<file path="src/rtl/lfsr.sv">
// ---------------------------------------------------------------------------
// lfsr -- Fibonacci linear feedback shift register, left-shifting.
//
// The register 'shift' moves left by one bit on every clock edge. The new
// LSB is the XOR of the maximal-length tap bits for WIDTH; the taps come from
// the XAPP052 table for widths 3..32. Any nonzero seed gives a sequence with
// period 2^WIDTH-1.
//
// 'q' is the MSB of the register and 'state' is the whole register. Both are
// taken straight from the flops, so they add no latency. 'wrap' is a
// registered pulse. It is high in the cycle where a shift (not a reset load)
// has brought the register back to SEED.
//
// Optional feature, controlled by the macro LFSR_LOCKUP_RECOVERY_EN:
//   When the macro is defined, an all-zero register is reloaded with 1
//   instead of shifting. This lets SEED=0 start running.
//   When the macro is not defined, no recovery logic is built, and an
//   all-zero register stays locked at zero.
// ---------------------------------------------------------------------------
module lfsr #(
    parameter int               WIDTH = 4,
    parameter logic [WIDTH-1:0] SEED  = WIDTH'(4'b0001)
) (
    input  logic             clk,
    input  logic             reset,
    output logic             q,
    output logic [WIDTH-1:0] state,
    output logic             wrap
);

    // Tap mask for each supported width. Bit n is set when register bit n
    // (0-based) feeds the XOR. The masks are the XAPP052 taps with 1 subtracted.
    function automatic logic [31:0] tap_mask(input int w);
        logic [31:0] m;
        m = 32'h0;
        case (w)
            3:  m = (32'h1 << 2)  | (32'h1 << 1);
            4:  m = (32'h1 << 3)  | (32'h1 << 2);
            5:  m = (32'h1 << 4)  | (32'h1 << 2);
            6:  m = (32'h1 << 5)  | (32'h1 << 4);
            7:  m = (32'h1 << 6)  | (32'h1 << 5);
            8:  m = (32'h1 << 7)  | (32'h1 << 5)  | (32'h1 << 4)  | (32'h1 << 3);
            9:  m = (32'h1 << 8)  | (32'h1 << 4);
            10: m = (32'h1 << 9)  | (32'h1 << 6);
            11: m = (32'h1 << 10) | (32'h1 << 8);
            12: m = (32'h1 << 11) | (32'h1 << 5)  | (32'h1 << 3)  | (32'h1 << 0);
            13: m = (32'h1 << 12) | (32'h1 << 3)  | (32'h1 << 2)  | (32'h1 << 0);
            14: m = (32'h1 << 13) | (32'h1 << 4)  | (32'h1 << 2)  | (32'h1 << 0);
            15: m = (32'h1 << 14) | (32'h1 << 13);
            16: m = (32'h1 << 15) | (32'h1 << 14) | (32'h1 << 12) | (32'h1 << 3);
            17: m = (32'h1 << 16) | (32'h1 << 13);
            18: m = (32'h1 << 17) | (32'h1 << 10);
            19: m = (32'h1 << 18) | (32'h1 << 5)  | (32'h1 << 1)  | (32'h1 << 0);
            20: m = (32'h1 << 19) | (32'h1 << 16);
            21: m = (32'h1 << 20) | (32'h1 << 18);
            22: m = (32'h1 << 21) | (32'h1 << 20);
            23: m = (32'h1 << 22) | (32'h1 << 17);
            24: m = (32'h1 << 23) | (32'h1 << 22) | (32'h1 << 21) | (32'h1 << 16);
            25: m = (32'h1 << 24) | (32'h1 << 21);
            26: m = (32'h1 << 25) | (32'h1 << 5)  | (32'h1 << 1)  | (32'h1 << 0);
            27: m = (32'h1 << 26) | (32'h1 << 4)  | (32'h1 << 1)  | (32'h1 << 0);
            28: m = (32'h1 << 27) | (32'h1 << 24);
            29: m = (32'h1 << 28) | (32'h1 << 26);
            30: m = (32'h1 << 29) | (32'h1 << 5)  | (32'h1 << 3)  | (32'h1 << 0);
            31: m = (32'h1 << 30) | (32'h1 << 27);
            32: m = (32'h1 << 31) | (32'h1 << 21) | (32'h1 << 1)  | (32'h1 << 0);
            default: m = 32'h0;
        endcase
        return m;
    endfunction

    localparam logic [31:0] TAPS = tap_mask(WIDTH);

    // Stop elaboration if WIDTH has no entry in the tap table.
    generate
        if (WIDTH < 3 || WIDTH > 32) begin : g_bad_width
            $fatal(1, "lfsr: WIDTH=%0d is outside the supported range 3..32", WIDTH);
        end
    endgenerate

    logic [WIDTH-1:0] shift;
    logic             fb;
    logic [WIDTH-1:0] shifted;

    assign fb      = ^(shift & TAPS[WIDTH-1:0]);
    assign shifted = {shift[WIDTH-2:0], fb};

    assign q     = shift[WIDTH-1];
    assign state = shift;

`ifdef LFSR_LOCKUP_RECOVERY_EN
    localparam logic [WIDTH-1:0] RESTART = {{(WIDTH-1){1'b0}}, 1'b1};

    logic lockup;
    assign lockup = (shift == '0);

    // Register update. Reset loads SEED. An all-zero register restarts at 1.
    // Otherwise the register shifts, and wrap flags a return to SEED.
    always_ff @(posedge clk) begin
        if (reset) begin
            shift <= SEED;
            wrap  <= 1'b0;
        end else if (lockup) begin
            shift <= RESTART;
            wrap  <= 1'b0;
        end else begin
            shift <= shifted;
            wrap  <= (shifted == SEED);
        end
    end
`else
    // Register update. Reset loads SEED. Otherwise the register shifts, and
    // wrap flags a return to SEED. With SEED=0 the register is stuck at zero,
    // so wrap stays high on every non-reset edge.
    always_ff @(posedge clk) begin
        if (reset) begin
            shift <= SEED;
            wrap  <= 1'b0;
        end else begin
            shift <= shifted;
            wrap  <= (shifted == SEED);
        end
    end
`endif

endmodule

</file>
<file path="config.mk">
export PLATFORM = asap7
export DESIGN_NAME = lfsr
export DESIGN_NICKNAME = d
export VERILOG_FILES = /design/src/rtl/lfsr.sv
export SDC_FILE = /design/constraint.sdc
export NUM_CORES = 1
export LEC_CHECK = 0
export ABC_CLOCK_PERIOD_IN_PS = 300
export BUFFER_PORTS_ARGS = -buffer_cell BUFx4_ASAP7_75t_R
export CAP_MARGIN = 20
export CELL_PAD_IN_SITES_DETAIL_PLACEMENT = 1
export CELL_PAD_IN_SITES_GLOBAL_PLACEMENT = 1
export CORE_AREA = 2 2 6.1 6.3
export CORNER = WC
export CTS_CLUSTER_SIZE = 28
export DETAILED_ROUTE_END_ITERATION = 8
export DIE_AREA = 0 0 8.1 8.3
export GPL_TIMING_DRIVEN = 0
export PLACE_DENSITY = 0.45
export SLEW_MARGIN = 20
export SYNTH_ARGS = -nofsm -noshare
export SYNTH_HDL_FRONTEND = slang
export SYNTH_SLANG_ARGS = --single-unit
</file>
<file path="constraint.sdc">
# times in ps, capacitances in fF
create_clock -name clk -period 300 [get_ports clk]
set_input_delay 30 -clock clk [delete_from_list [all_inputs] [get_ports clk]]
set_output_delay 30 -clock clk [all_outputs]
set_load 2 [all_outputs]
</file>
==> results.ini, run 1 <==
[drt]
firstDrtPassIters = 2
ant_nets = 0
m3_length_um = 15
highest_layer = M5
vias = 148
totalWireLength_um = 47
m2Wirelength_um = 20
wl_m4_um = 10
wl_per_cell_um = 0.797
first_iter_violations = 5
vias_per_cell = 2.51
drc = 0

[layout]
layout.nets = 32
area_growth_pct = 70.5
antenna_cells = 0
utilization = 0.281
drive_above_1_share = 0.517
fin_cells = 59

[place]
pre_cts_ws_ps = 88.3
place_inst = 55
gp_congestion = 0.465
io_buffers = 7

[sta]
layout_min_cycle_time_ps = 268
final-hold-violation-count = 0
period_share = 0.892
fin_ws_ps = 32.3
tightest_slew_ps = 77.7
drv_slew = 0
max_freq_mhz = 3740
timing.slew.headroom = 0.757
rsz0062_at_grt = no
setup_tns_ps = 0
setup_viol = 0
skew_ps = 2.29

[setup_path]
worstPathRequired_ps = 270
worstSetupEndpoint = state[3]
critPathArrivalTime_ps = 238
crit_path_end_kind = primary output
timing.reg2reg.setup_slack_ps = 108
r2r_cells = 1
cp-startpoint = state[3]
crit_fanout = 3
critPathKind = reg -> out
rr_endpoint = wrap
startpoint_type = register
r2r-start = state[2]

[power_and_ir_drop]
power_density_nw_per_um2 = 8390
intPower_mw = 0.0292
switching_share = 0.233
leakagePower_nw = 53.2
p_clk_frac = 0.430
p_switching_mw = 0.00891
p_seq_frac = 0.458
ir_drop_uv = 1450
combPwrFrac = 0.111

[clocking]
clkTransAtPathRegs_ps = 18
clock_latency_ps = 51
htreeDepth = 1
post_cts_resized = 0
hold_buffers = 0
cts_buffers = 3
numClockSinks = 5
cts_tree = done
cts_root_buf = BUFx2
cts_setup_buffers = 0
clockBufferDepth = 2

[die]
dieWidth_um = 8.10
fp.dieArea_um2 = 67.2
ios = 8
start_util = 0.165
die_h_um = 8.30
coreArea_um2 = 16.2
rows = 15

[yosys]
synth_area_um2 = 2.67
ys_seq_area_frac = 0.546
yosys.area.top_type = DFFHQNx1
synth_common_cells = DFFHQNx1 (5), INVx1 (4), NOR2x1 (3), INVx3 (2)
synth_nets = 20
synthArstFlopShare = 0
synthCells = 18
yosys_warnings = 1
synth_flop_cell = DFFHQNx1
synthTopCellsByArea = DFFHQNx1 (55%), AND5x2 (11%), NOR2x1 (9.8%)
synth.distinct_cells = 8
postSynthAreaPerCell_um2 = 0.148
yosysTopAreaCellShare = 0.546
synth_seq_cells = 5
yosysMostFrequentCell = DFFHQNx1

[grt]
grt_overflow = 0
grt.total_usage = 0.0102
grt_pass1_wl_um = 74
grt_max_degree = 5
grt_pass1_vias = 159

[outcome]
status = complete, no violations

[min_path]
hold_class = in -> reg

[job]
cap_violations = 0

## placed cells by master, fill, tap and decap left out
master	Yosys	layout
INVx3	2	2
NAND2x1	1	1
NOR2x1	3	3
INVx1	4	4
DFFHQNx1	5	5
BUFx4	0	7
XNOR2x1	1	1
BUFx2	1	5
AND5x2	1	1
## cells by family (layout without fill, tap and decap cells)
family,Yosys count,count (layout),share of synthesized area
buf+inv,7,18,0.148
flops,5,5,0.546
simple gates,5,5,0.240
xor+xnor,1,1,0.0656
## routing by layer
metal  global-route usage  up-vias
M1                      -       69
M2                 0.0176       68
M3                 0.0125       10
M4                 0.0198        1
M5                0.00249        0
M6                      0        0
M7                      0        -
## how the worst min path moves through the flow
stage,startpoint,end,slack (ps),cells after the start
final,reset,state[3],6,2
after global placement,reset,state[3],63,2
after CTS,reset,state[3],6,2
after floorplan,reset,state[1],23,1
after global routing,reset,state[1],6,2
after detailed placement,reset,state[3],64,2
## critical path: stages (launching register included)
cell and delay [ps]:
DFFHQNx1 95, INVx3 20, BUFx2 31, BUFx4 40
## metrics by stage
step	power [mW]	hold slack, ps	instance area [µm²]
after floorplan	0.0199	22.8	2.67
after global placement	0.0223	63.3	4.26
after detailed placement	0.0223	63.8	4.26
after CTS	0.0387	5.64	4.55
after global routing	0.0393	5.75	4.55
final	0.0382	6.20	4.55
## sequential cells by signal, summed over array words and instances, names as in the netlist
signal	count
state	4
wrap	1
## power by group through the flow
stage               Combinational (mW)  Sequential (mW)  Clock, mW
global route                   0.00453           0.0176     0.0172
finish                         0.00425           0.0175     0.0164
detailed placement             0.00438           0.0179          0
global placement               0.00435           0.0179          0
CTS                            0.00439           0.0175     0.0168
floorplan                      0.00206           0.0178          0
## layout make-up
type / count / area [µm²]
clock buffer: 4 / 0.292
buffer: 1 / 0.0729
fill: 84 / 11.6
sequential: 5 / 1.46
multi-input combinational: 6 / 0.816
inverter: 6 / 0.321
tap: 30 / 0.875
timing repair buffer: 7 / 0.714
Note: power is estimated with default switching activity, not from simulation.
==> run 2, diff against run 1 <==
--- a/config.mk
+++ b/config.mk
@@ -8,15 +8,13 @@
 export ABC_CLOCK_PERIOD_IN_PS = 300
 export BUFFER_PORTS_ARGS = -buffer_cell BUFx4_ASAP7_75t_R
 export CAP_MARGIN = 20
-export CELL_PAD_IN_SITES_DETAIL_PLACEMENT = 1
-export CELL_PAD_IN_SITES_GLOBAL_PLACEMENT = 1
 export CORE_AREA = 2 2 6.1 6.3
 export CORNER = WC
 export CTS_CLUSTER_SIZE = 28
 export DETAILED_ROUTE_END_ITERATION = 8
 export DIE_AREA = 0 0 8.1 8.3
 export GPL_TIMING_DRIVEN = 0
-export PLACE_DENSITY = 0.45
+export PLACE_DENSITY = 0.39
 export SLEW_MARGIN = 20
 export SYNTH_ARGS = -nofsm -noshare
 export SYNTH_HDL_FRONTEND = slang
==> run 2 against run 1 <==
Effect of this change:
- global-route usage rose by 0.084 points
- register-to-register slack is essentially flat
- cell count stayed put
- combinational power hardly changed
- clock skew increased by 0.34 ps
- via count is 4.7% higher
- count of clock-buffer cells in the layout unchanged
- utilization did not move
- sequential power about the same
- critical endpoint unchanged
- largest cell class unchanged
==> results.ini, run 2 (same netlist as run 1, synthesis figures left out) <==
[sta]
tightest_slew_ps = 75.6  ; -2.04 ps
drv_slew = 0  ; unchanged
skew_ps = 2.63  ; +0.340 ps
max_freq_mhz = 3720  ; -0.46%
final-hold-violation-count = 0  ; unchanged
setup_viol = 0  ; unchanged
layout_min_cycle_time_ps = 269  ; +1.23 ps
setup_tns_ps = 0  ; unchanged
period_share = 0.896  ; +0.00409
hold_ws_ps = 4.93  ; -1.27 ps
timing.slew.headroom = 0.764  ; +0.00638
rsz0062_at_grt = no

[place]
io_buffers = 7  ; unchanged
dp_hpwl_um = 40.3
gp_congestion = 0.469  ; +0.86%
placed_area_um2 = 4.26  ; unchanged

[clocking]
cts_root_buf = BUFx2
cts_setup_buffers = 0  ; unchanged
post_cts_resized = 0  ; unchanged
clockBufferDepth = 2  ; unchanged
clkTransAtPathRegs_ps = 20  ; +2 ps
numClockSinks = 5  ; unchanged
hold_buffers = 0  ; unchanged
cts_tree = done
htreeDepth = 1  ; unchanged
clock_latency_ps = 52  ; about the same
cts_buffers = 3  ; unchanged

[drt]
drc = 0  ; unchanged
first_iter_violations = 0  ; -5
ant_nets = 0  ; unchanged
wl_per_cell_um = 0.780  ; -2.1%
vias = 155  ; +4.7%
vias_per_cell = 2.63  ; +4.7%
totalWireLength_um = 46  ; -2.1%
firstDrtPassIters = 1  ; -1

[setup_path]
crit_path_end_kind = primary output
crit_fanout = 3  ; unchanged
startpoint_type = register
critPathKind = reg -> out
critPathArrivalTime_ps = 239  ; about the same
worstPathRequired_ps = 270  ; about the same

[layout]
post-route-cell-area_um2 = 4.55  ; unchanged
layout.nets = 32  ; unchanged
antenna_cells = 0  ; unchanged
mostFrequentLayoutCell = BUFx4
largest_register_ffs = 4  ; unchanged
drive_above_1_share = 0.517  ; unchanged
final_cell_mix = BUFx4 (7), BUFx2 (5), DFFHQNx1 (5)
area_growth_pct = 70.5  ; unchanged
nFillCells = 79  ; -6.0%

[power_and_ir_drop]
combPwrFrac = 0.110  ; about the same
p_seq_frac = 0.453  ; -0.005
leakagePower_nw = 53.2  ; unchanged
switching_share = 0.241  ; +0.00807
p_switching_mw = 0.00931  ; +4.5%
p_total_mw = 0.0386  ; +1.0%
ir_drop_uv = 1400  ; -3.4%
intPower_mw = 0.0292  ; about the same
p_clk_frac = 0.437  ; +0.007
power_density_nw_per_um2 = 8480  ; +1.0%

[die]
die_h_um = 8.30  ; unchanged
start_util = 0.165  ; unchanged
coreArea_um2 = 16.2  ; unchanged
fp.dieArea_um2 = 67.2  ; unchanged
dieWidth_um = 8.10  ; unchanged
ios = 8  ; unchanged
rows = 15  ; unchanged

[grt]
grt_pass1_wl_um = 78  ; +5.4%
grt_pass1_vias = 175  ; +10%
grt_max_degree = 5  ; unchanged
grt_overflow = 0  ; unchanged
grt.total_usage = 0.0111  ; +0.000837

[outcome]
status = complete, no violations

[job]
cap_violations = 0  ; unchanged

[min_path]
hold_class = in -> reg

-- run 2: cell counts in the layout (fill, tap and decap cells not counted) --
No cell type changed its count.
-- run 2: worst paths after layout --
check	start	to	slack, ps	cells after the start
worst max-delay path	state[3]	state[3]	31	3
worst min register to register	state[1]	state[2]	90	1
worst max register to register	state[2]	wrap	108	1
worst min-delay path	reset	state[1]	5	2
-- run 2: metal layers --
metal  GRT usage  wire [µm]  vias up
M7             0          0        -
M6             0          0        0
M5       0.00871          2        0
M4        0.0186          9        3
M3        0.0116         12       12
M2        0.0186         21       70
M1             -          -       70
-- run 2: cell type report --
type / count / area [µm²] / area share
inverters: 6 / 0.321 / 0.0705
repair buffers: 7 / 0.714 / 0.157
plain buffers: 1 / 0.0729 / 0.0160
flip-flops and latches: 5 / 1.46 / 0.321
multi-input cells: 6 / 0.816 / 0.179
well taps: 30 / 0.875 / 0.192
clock buffers: 4 / 0.292 / 0.0641
-- run 2: metrics by stage --
step | cells | worst slack [ps] | utilization
after floorplan | 18 | 99.1 | -
after global placement | 55 | 88.5 | 0.263
after detailed placement | 55 | 88.1 | 0.263
after CTS | 59 | 27.9 | 0.281
after global routing | 59 | 19.9 | 0.281
final | 59 | 31.1 | 0.281
-- run 2: power by group through the flow --
stage / sequential, mW / combinational (mW) / clock [mW]
finish: 0.0175 / 0.00423 / 0.0169
global route: 0.0175 / 0.00450 / 0.0180
CTS: 0.0175 / 0.00436 / 0.0171
detailed placement: 0.0179 / 0.00435 / 0
global placement: 0.0179 / 0.00435 / 0
floorplan: 0.0178 / 0.00206 / 0
-- run 2: worst max-delay path, stage by stage (launching register included) --
cell,delay [ps]
DFFHQNx1,96
INVx3,20
BUFx2,31
BUFx4,40
==> run 3, diff against run 2 <==
--- a/config.mk
+++ b/config.mk
@@ -10,6 +10,7 @@
 export CAP_MARGIN = 20
 export CORE_AREA = 2 2 6.1 6.3
 export CORNER = WC
+export CTS_BUF_LIST = BUFx4_ASAP7_75t_R
 export CTS_CLUSTER_SIZE = 28
 export DETAILED_ROUTE_END_ITERATION = 8
 export DIE_AREA = 0 0 8.1 8.3
==> run 3 against run 2 <==
Effect of this change:
- die area is the same
- non-clock buffer count up 1
- via count grew 1.3%
- sequential power barely moved
- cell count increased by 1.7%
- first-iteration DRC count unchanged
- largest cell class unchanged
- clock skew decreased by 1.2 ps
- largest power group is now the clock network
- design area increased by 4.2%
- maximum frequency is 4.0% lower
- total power rose by 22%
- setup slack lost 11 ps
- clock power grew 48%
==> results.ini, run 3 (same netlist as run 1, synthesis figures left out) <==
[sta]
tightest_slew_ps = 75.6  ; -0.00331 ps
period_share = 0.934  ; +0.0377
timing.slew.headroom = 0.764  ; about the same
drv_slew = 0  ; unchanged
skew_ps = 1.43  ; -1.20 ps
setup_tns_ps = 0  ; unchanged
layout_min_cycle_time_ps = 280  ; +11.3 ps
setup_viol = 0  ; unchanged
final-hold-violation-count = 0  ; unchanged
max_freq_mhz = 3570  ; -4.0%
rsz0062_at_grt = no

[outcome]
status = complete, no violations

[clocking]
clock_latency_ps = 64  ; +12 ps
clkTransAtPathRegs_ps = 17  ; -2 ps
cts_setup_buffers = 0  ; unchanged
numClockSinks = 5  ; unchanged
cts_tree = done
htreeDepth = 1  ; unchanged
clockBufferDepth = 2  ; unchanged
cts_buffers = 3  ; unchanged
cts_root_buf = BUFx4

[drt]
first_iter_violations = 0  ; unchanged
totalWireLength_um = 46  ; unchanged
m2Wirelength_um = 24  ; +14%
firstDrtPassIters = 1  ; unchanged
wl_m4_um = 6  ; -33%
ant_nets = 0  ; unchanged
wl_per_cell_um = 0.767  ; -1.7%
vias = 157  ; +1.3%
m3_length_um = 12  ; unchanged
drc = 0  ; unchanged
vias_per_cell = 2.62  ; -0.40%

[layout]
area_growth_pct = 77.6
mostFrequentLayoutCell = BUFx4
layout.nets = 33  ; +3.1%
utilization = 0.293  ; +0.0117
final_cell_mix = BUFx4 (11), DFFHQNx1 (5), INVx1 (4)
antenna_cells = 0  ; unchanged
fin_cells = 60  ; +1.7%
largest_register_ffs = 4  ; unchanged
nFillCells = 80  ; +1.3%
drive_above_1_share = 0.533  ; +0.0161

[grt]
grt_max_degree = 5  ; unchanged
grt.total_usage = 0.0110  ; -0.000104
grt_pass1_wl_um = 78  ; unchanged
grt_pass1_vias = 174  ; -0.57%
grt_overflow = 0  ; unchanged

[power_and_ir_drop]
ir_drop_uv = 1720  ; +23%
power_density_nw_per_um2 = 9900  ; +17%
leakagePower_nw = 57.0  ; +7.1%

[place]
place_inst = 55  ; unchanged
dp_hpwl_um = 40.3  ; unchanged
gp_congestion = 0.469  ; unchanged
io_buffers = 7  ; unchanged

[setup_path]
crit_fanout = 3  ; unchanged
cp_slowest_stage_delay_ps = 95  ; about the same
critPathTopFamily = flip-flops
crit_path_end_kind = primary output
cp_num_buf_inv = 3  ; unchanged
worstPathRequired_ps = 270  ; about the same
critPathArrivalTime_ps = 250  ; +11 ps
crit_chain = INVx3 > BUFx2 > BUFx4
startpoint_type = register
cp_slowest_cell = DFFHQNx1
critPathKind = reg -> out

[die]
dieWidth_um = 8.10  ; unchanged
rows = 15  ; unchanged
start_util = 0.165  ; unchanged
die_h_um = 8.30  ; unchanged
fp.dieArea_um2 = 67.2  ; unchanged
coreArea_um2 = 16.2  ; unchanged
ios = 8  ; unchanged

[job]
cap_violations = 0  ; unchanged

[min_path]
hold_class = in -> reg

## run 3: changes by cell type in the layout (fill, tap and decap cells not counted)
cell	change
BUFx2	-3
BUFx4	+4
## run 3: worst paths after layout
path	from	end	slack, ps	cells after the start
worst max register to register	state[2]	wrap	110	1
worst min register to register	state[1]	state[2]	90	1
worst max-delay path	state[3]	state[3]	20	3
worst min-delay path	reset	state[1]	16	3
## run 3: routing by layer
| layer | vias up | part of all wire | global-route usage |
|---|---|---|---|
| M2 | 70 | 0.52 | 0.0207 |
| M7 | - | 0 | 0 |
| M5 | 0 | 0.043 | 0.00871 |
| M4 | 3 | 0.13 | 0.0156 |
| M6 | 0 | 0 | 0 |
| M3 | 12 | 0.26 | 0.0116 |
| M1 | 72 | - | - |
## run 3: what timing repair did
action	CTS	global route
setup endpoints to repair	0	0
resized for setup	0	0
hold endpoints to repair	3	0
hold buffers	1	0
## run 3: area by class of cell
| cell class | instances | area (µm²) | area share |
|---|---|---|---|
| sequential | 5 | 1.46 | 0.308 |
| tap | 30 | 0.875 | 0.185 |
| multi-input combinational | 6 | 0.816 | 0.172 |
| timing repair buffer | 8 | 0.787 | 0.166 |
| clock buffer | 4 | 0.408 | 0.0862 |
| inverter | 6 | 0.321 | 0.0677 |
| buffer | 1 | 0.0729 | 0.0154 |
## run 3: through the flow
| step | total power [mW] | hold WS (ps) | instance area, µm² | setup slack, ps |
|---|---|---|---|---|
| final | 0.0469 | 16.1 | 4.74 | 19.7 |
| after global routing | 0.0484 | 16.4 | 4.74 | 10.8 |
| after detailed placement | 0.0223 | 63.3 | 4.26 | 88.1 |
| after global placement | 0.0223 | 63.2 | 4.26 | 88.5 |
| after CTS | 0.0474 | 15.9 | 4.74 | 17.3 |
| after floorplan | 0.0199 | 22.8 | 2.67 | 99.1 |
## run 3: power breakdown
part / internal (mW) / switching [mW]
Sequential: 0.0165 / 0.000991
Combinational: 0.00249 / 0.00187
Clock: 0.0185 / 0.00651
Total: 0.0375 / 0.00937
## run 3: worst min-delay path, stage by stage
cell	delay [ps]
BUFx2	19
BUFx4	35
NOR2x1	15
